===== src/rtl/pwm_deadtime.sv =====
// Three-phase complementary gate driver with programmable dead time,
// latched fault shutdown and a full-dead-interval re-arm after any kill.
module pwm_deadtime #(
    parameter int DT_WIDTH = 8
) (
    input  logic                clk,
    input  logic                rstb,
    input  logic                pwmA_in,
    input  logic                pwmB_in,
    input  logic                pwmC_in,
    input  logic [DT_WIDTH-1:0] dead_time,
    input  logic                enable,
    input  logic                fault_in,
    input  logic                fault_clr,
    output logic                gateAH_out,
    output logic                gateAL_out,
    output logic                gateBH_out,
    output logic                gateBL_out,
    output logic                gateCH_out,
    output logic                gateCL_out,
    output logic                fault_latched,
    output logic                armed
);

    typedef enum logic [2:0] {
        ST_OFF     = 3'd0,
        ST_DEAD_H  = 3'd1,
        ST_HIGH_ON = 3'd2,
        ST_DEAD_L  = 3'd3,
        ST_LOW_ON  = 3'd4
    } state_t;

    localparam logic [DT_WIDTH-1:0] CNT_ONE = DT_WIDTH'(1);

    logic [2:0]          pwm_raw;
    logic [2:0]          gate_h;
    logic [2:0]          gate_l;
    logic [2:0]          phase_on;
    logic [DT_WIDTH-1:0] dt_load;
    logic                kill;
    logic                fault_latched_reg;
    logic                fault_latched_next;
    logic                armed_reg;

    assign pwm_raw = {pwmC_in, pwmB_in, pwmA_in};

    // A programmed dead time of zero still guarantees one idle cycle.
    assign dt_load = (dead_time == '0) ? CNT_ONE : dead_time;

    // Uses the registered latch so a cleared fault still holds gates off for
    // the clearing edge; the raw fault input kills on the same edge.
    assign kill = !enable | fault_in | fault_latched_reg;

    generate
        for (genvar gi = 0; gi < 3; gi++) begin : g_phase
            logic                pwm_q_reg;
            state_t              state_reg;
            state_t              state_next;
            logic [DT_WIDTH-1:0] cnt_reg;
            logic [DT_WIDTH-1:0] cnt_next;
            logic                gate_h_reg;
            logic                gate_l_reg;
            logic                gate_h_next;
            logic                gate_l_next;

            always_ff @(posedge clk or negedge rstb) begin
                if (!rstb) begin
                    pwm_q_reg  <= 1'b0;
                    state_reg  <= ST_OFF;
                    cnt_reg    <= '0;
                    gate_h_reg <= 1'b0;
                    gate_l_reg <= 1'b0;
                end else begin
                    pwm_q_reg  <= pwm_raw[gi];
                    state_reg  <= state_next;
                    cnt_reg    <= cnt_next;
                    gate_h_reg <= gate_h_next;
                    gate_l_reg <= gate_l_next;
                end
            end

            always_comb begin
                state_next = state_reg;
                cnt_next   = cnt_reg;
                if (kill) begin
                    state_next = ST_OFF;
                end else begin
                    case (state_reg)
                        ST_OFF: begin
                            state_next = pwm_q_reg ? ST_DEAD_H : ST_DEAD_L;
                            cnt_next   = dt_load;
                        end
                        ST_LOW_ON: begin
                            if (pwm_q_reg) begin
                                state_next = ST_DEAD_H;
                                cnt_next   = dt_load;
                            end
                        end
                        ST_HIGH_ON: begin
                            if (!pwm_q_reg) begin
                                state_next = ST_DEAD_L;
                                cnt_next   = dt_load;
                            end
                        end
                        // Aborting a dead interval back to the side that was
                        // never released needs no extra dead time.
                        ST_DEAD_H: begin
                            if (!pwm_q_reg) begin
                                state_next = ST_LOW_ON;
                            end else if (cnt_reg == CNT_ONE) begin
                                state_next = ST_HIGH_ON;
                            end else begin
                                cnt_next = cnt_reg - CNT_ONE;
                            end
                        end
                        ST_DEAD_L: begin
                            if (pwm_q_reg) begin
                                state_next = ST_HIGH_ON;
                            end else if (cnt_reg == CNT_ONE) begin
                                state_next = ST_LOW_ON;
                            end else begin
                                cnt_next = cnt_reg - CNT_ONE;
                            end
                        end
                        default: begin
                            state_next = ST_OFF;
                        end
                    endcase
                end
                gate_h_next = (state_next == ST_HIGH_ON);
                gate_l_next = (state_next == ST_LOW_ON);
            end

            assign gate_h[gi]   = gate_h_reg;
            assign gate_l[gi]   = gate_l_reg;
            assign phase_on[gi] = (state_reg == ST_HIGH_ON) || (state_reg == ST_LOW_ON);
        end
    endgenerate

    always_comb begin
        fault_latched_next = fault_latched_reg;
        if (fault_in) begin
            fault_latched_next = 1'b1;
        end else if (fault_clr) begin
            fault_latched_next = 1'b0;
        end
    end

    always_ff @(posedge clk or negedge rstb) begin
        if (!rstb) begin
            fault_latched_reg <= 1'b0;
            armed_reg         <= 1'b0;
        end else begin
            fault_latched_reg <= fault_latched_next;
            armed_reg         <= &phase_on;
        end
    end

    assign gateAH_out    = gate_h[0];
    assign gateAL_out    = gate_l[0];
    assign gateBH_out    = gate_h[1];
    assign gateBL_out    = gate_l[1];
    assign gateCH_out    = gate_h[2];
    assign gateCL_out    = gate_l[2];
    assign fault_latched = fault_latched_reg;
    assign armed         = armed_reg;

endmodule


===== config.mk =====
export PLATFORM = ihp-sg13g2
export DESIGN_NAME = pwm_deadtime
export DESIGN_NICKNAME = d
export VERILOG_FILES = /design/src/rtl/pwm_deadtime.sv
export SDC_FILE = /design/constraint.sdc
export NUM_CORES = 1
export LEC_CHECK = 0
export BUFFER_PORTS_ARGS = -buffer_cell sg13g2_buf_1
export CAP_MARGIN = 15
export CORE_UTILIZATION = 53
export DETAILED_ROUTE_END_ITERATION = 16
export PLACE_DENSITY = 0.82
export SYNTH_ARGS = -nofsm -noshare
export SYNTH_HDL_FRONTEND = slang
export SYNTH_SLANG_ARGS = --single-unit

===== constraint.sdc =====
create_clock -name clk -period 1.36 [get_ports clk]
set_clock_uncertainty 0.15 [all_clocks]
set_input_delay 0.204 -clock clk [delete_from_list [all_inputs] [get_ports clk]]
set_output_delay 0.204 -clock clk [all_outputs]
set_load 0.01 [all_outputs]

* After elaboration in Yosys (flattened, before gate mapping)
Index checks and enable logic that the tools add are counted.
** Storage, ports and cells
- Input port bits :: 16
- Word-level logic and storage cells :: 120
- Register bits :: 44
** Operators by class
- Equality and inequality tests :: 33
- Reduce and logical (&&, ||, !) cells :: 16
- Multiplexer cells :: 48
- Bitwise operators :: 3
- $add $sub $neg :: 3
** Operator list (number)
- $mux 8 :: 16
- $pmux 8 s5 :: 3
- $mux 3 :: 21
- $pmux 3 s5 :: 3
- $eq 3x2->1 const B :: 9
- $eq 8x1->1 const B :: 3
- $ne 2x2->1 const B :: 12
- $sub 8x1->8 const B :: 3
- $eq 3x3->1 const B :: 6
- $reduce_and 6->1 :: 3
- $reduce_bool 5->1 :: 3
- $eq 3x1->1 const B :: 3
- $logic_not 3->1 :: 3
- $logic_not 8->1 :: 1
- $mux 2 :: 3
- $logic_or 1x1->1 :: 3
- $reduce_and 3->1 :: 1
- $mux 1 :: 2
- $or 1x1->1 :: 2
- $reduce_bool 2->1 :: 1
- $logic_not 1->1 :: 1
- $not 1->1 :: 1

* Logic depth before layout (Yosys ltp)
- Word-level depth :: 6
- Depth in mapped cells :: 7

* Worst setup path after synthesis
No wires, ideal clock.
- Kind :: register to register
- Start point :: register g_phase[2].cnt_reg[2]
- End point :: register g_phase[2].cnt_reg[2]
- Data required time :: 1.087 ns
- Cell stages (with the launch flop) :: 8
- Arrival time :: 1.021 ns
- Library setup time :: 0.123 ns
- Setup slack :: 0.065 ns
- Cells stage by stage :: dfrbpq_1 > nor3_2 > nand4_1 > a21o_1 > buf_4 > nand2_2 > inv_4 > a21oi_1
** Between the ends
- Word-level cells in the longest chain between the ends :: 4
- Elaborated cells between the ends (all ways) :: 6
- Those cells by class :: add/sub (1); eq/ne (1); mux (4)
** Ends and longest elaborated chain
- start: declaration :: line 59 : logic [DT_WIDTH-1:0] cnt_reg;
- start signal: assignment :: line 76 : cnt_reg <= cnt_next;
- $sub 8x1->8 or $eq 8x1->1 (tied branches)
- $mux 8 * :: line 110, 119
- $mux 8 (on tied branches) :: line 117, 108
- $pmux 8 s5 * :: line 88 : case (state_reg)
Every way passes the cells marked *; elsewhere a longest branch is shown, timed or not. The select of a mux whose other input is x is not followed.
A chain may end at the register's enable or synchronous reset.

* Final worst setup path
- Start point :: register g_phase[0].cnt_reg[4]
- End point :: register g_phase[0].cnt_reg[3]
** Between the ends
- Word-level cells in the longest chain between the ends :: 4
- Elaborated cells between the ends (all ways) :: 5
- Those cells by class :: eq/ne (1); mux (4)
** Ends and longest elaborated chain (line)
- start: declaration :: 59
- start signal: assignment :: 76
- $eq 8x1->1 * :: 110, 119
- $mux 8 *
- $mux 8 (on tied branches)
- $pmux 8 s5 *
Marks and branches as above.

==> flow_summary.yaml <==
status:
  outcome: "finished, final reports clean"
drt:
  drcViolationCount: 0
  wire_per_inst_um: 23.6
  wirelength_mm: 8.53
  viasPerCell: 6.66
  vias: 2410
  drtAntennaViolNets: 0
  drt_iter0_markers: 180
  firstDrtPassIters: 4
floorplanning:
  die_y_um: 126
  dieWidth_um: 126
  io_pins: 24
  rows: 23
  start_util: 0.556
  taps: 0
  die-area_um2: 15800
  core_um2: 7850
timing:
  final.period_utilization: 0.941
  slew_headroom: 0.866
  drv_fanout: 0
  fin_setup_tns_ps: 0
  drv_slew: 0
  setup_viol: 0
  fmax_mhz: 781
  rsz0062_at_grt: "no"
  final_hold_viol_count: 0
  tightest_slew_ps: 336
  fin_crit_ps: 1280
synth:
  syn-instance-count: 290
  synth_top_area_cell: "dfrbpq_1"
  synth_most_common_cell: "a21oi_1"
  synth_seq_area_share: 0.460
  synth_xor_area_frac: 0.0133
  synth.net_count: 306
  yosys_warnings: 1
  synthFlopType: "dfrbpq_1"
  postSynthAreaPerCell_um2: 15.1
  synthSimpleGateAreaFrac: 0.239
  synthesis.area_um2: 4370
  synth-compound-area-share: 0.226
  synth_cell_types: 31
  synth_comb_area_leader: "simple AND/OR/NAND/NOR gates"
  synthMuxAreaShare: 0.0166
  synth.area.top_cells: "dfrbpq_1, a21oi_1, o21ai_1"
  synth_top_area_frac: 0.460
  synth_commonest_cells: "a21oi_1, dfrbpq_1, o21ai_1, nor2_1, inv_1"
  ys_seq_elements: 41
critical_path:
  r2r-end: "g_phase[0].cnt_reg[3]"
  ff2ff_setup_slack_ps: 80
  slowest_stage: "dfrbpq_1"
  rr_worst_depth: 6
  crit_path_start_kind: "flop"
  endpoint_kind: "flop"
  critPathMaxStageDelay_ps: 220
  crit_required_ps: 1330
  path_max_fanout: 7
  critPathKind: "flop to flop"
  crit_chain: "nor4_2, nand4_1, buf_1, a21oi_2, nor2_2, a21o_1"
  reg2reg_from: "g_phase[0].cnt_reg[4]"
  cp_data_arrival_time_ps: 1260
cells_and_area:
  fin_nets: 373
  layout-drive-gt1-share: 0.0939
  num_antenna_cells: 0
  largest_reg_flops: 24
  area_growth_pct: 15.6
  stdcell_area_um2: 5050
global_route:
  busiest_layer: "Metal2"
  grt.overflow.total: 0
  grt_pass1_vias: 2287
  grt_usage: 0.0771
  antenna_found_initial: 0
  use_metal4: 0
  grt_pass1_wl_mm: 13.8
  grt_start_max_net_pins: 9
  grtUsagemetal2: 0.200
  metal3_usage: 0.118
cts:
  cts.clk_slew.worst_paths_ps: 50
  cts_sinks: 41
  tritoncts: "done"
  cts_inserted_buffers: 9
  clk_latency_ps: 230
  root_buffer: "buf_4"
  h-tree-depth: 3
  cts_buffer_depth: 2
power_and_ir_drop:
  clockPowerShare: 0.191
  p_leak_nw: 201
  power_frac_seq: 0.674
  power_density_nw_per_um2: 582
  switchingPower_mw: 0.659
  internal-power_mw: 2.28
  sw_frac_of_total: 0.225
  p_comb_frac: 0.135
  peakVddDrop_mv: 3.71
hold_path:
  hold_depth: 3
  hold_start: "fault_clr"
  hold_end: "fault_latched"
  hold_path.class: "input pin to flop"
placement:
  placed_cell_area_um2: 4760
  routabilityCongestion: 0.496
  hpwl_mm: 6.36
  port_buffers: 23
run:
  max_cap_viol_count: 0
power by group through the flow:
| stage | registers [mW] | clock network, mW | logic, mW |
|---|---|---|---|
| 4_1_cts | 1.97 | 0.567 | 0.387 |
| 3_5_place_dp | 1.99 | 0 | 0.380 |
| 2_1_floorplan | 1.97 | 0 | 0.253 |
| 6_report | 1.98 | 0.560 | 0.397 |
| 3_3_place_gp | 1.98 | 0 | 0.371 |
| 5_1_grt | 1.99 | 0.624 | 0.446 |
worst max-delay path by stage:
stage | start | endpoint | slack (ps)
detailed placement | g_phase[0].cnt_reg[4] | g_phase[0].cnt_reg[3] | 30
CTS | g_phase[0].cnt_reg[4] | g_phase[0].cnt_reg[3] | 20
global route | g_phase[1].cnt_reg[4] | g_phase[1].cnt_reg[3] | 2
finish | g_phase[0].cnt_reg[4] | g_phase[0].cnt_reg[3] | 80
global placement | g_phase[0].cnt_reg[4] | g_phase[0].cnt_reg[3] | 80
floorplan | g_phase[2].cnt_reg[2] | g_phase[2].cnt_reg[2] | 70
routing by layer:
layer	wire length, um	up-vias
Metal2	4140	1114
Metal3	3790	79
Metal5	0	-
Metal1	-	1217
Metal4	602	0
layout by cell type, fill, tap and decap left out, types with 2 or more instances in the layout:
cell type | Yosys | layout
a21oi_1 | 43 | 42
buf_4 | 1 | 10
nand3_1 | 12 | 12
mux2_1 | 4 | 4
buf_1 | 10 | 53
nand2_2 | 2 | 2
a21oi_2 | 2 | 3
xnor2_1 | 4 | 4
or4_1 | 5 | 5
or2_1 | 4 | 4
a21o_2 | 0 | 2
buf_2 | 1 | 8
dfrbpq_1 | 41 | 40
a22oi_1 | 8 | 8
nor2b_1 | 6 | 6
nor4_2 | 1 | 2
nand2_1 | 9 | 9
nand2b_1 | 9 | 9
inv_1 | 16 | 22
nor3_1 | 14 | 14
nor2_1 | 25 | 25
o21ai_1 | 35 | 35
buf_8 | 0 | 2
a21o_1 | 13 | 11
nor4_1 | 8 | 7
nand4_1 | 10 | 10
dlygate4sd3_1 | 0 | 4
what timing repair did:
action                                  in CTS  in global routing
endpoints found under the setup margin       0                 20
hold buffers                                 4                  0
setup buffers                                0                  5
hold endpoints to repair                     4                  0
gates resized for setup                      0                  8
area by class of cell:
class | instances | area [um^2]
timing repair buffer | 68 | 584
fill | 395 | 2800
clock inverter | 7 | 38.1
sequential | 41 | 2010
inverter | 17 | 99.8
clock buffer | 9 | 131
multi-input combinational | 220 | 2180
cell families after synthesis:
family	count (synthesis)
simple gates	111
xor+xnor	4
buf+inv	29
compound gates	101
flops	41
mux	4
critical path, delay by kind of cell (launching register included):
family	cells	cell delay [ps]
flops	1	220
simple gates	3	460
compound gates	2	220
buf+inv	1	120
metrics by stage:
| step | total power, mW | std cells | utilization | setup WS [ps] | hold slack, ps |
|---|---|---|---|---|---|
| 2_1_floorplan | 2.22 | 290 | - | 65.3 | 86.2 |
| 3_3_place_gp | 2.35 | 338 | 0.606 | 84.4 | 135 |
| 3_5_place_dp | 2.37 | 338 | 0.606 | 28.2 | 135 |
| 4_1_cts | 2.92 | 358 | 0.636 | 17.7 | 30.4 |
| 5_1_grt | 3.06 | 362 | 0.643 | 2.11 | 40.6 |
| 6_report | 2.94 | 362 | 0.643 | 79.7 | 41.4 |
Note: power is estimated with default switching activity, not from simulation.
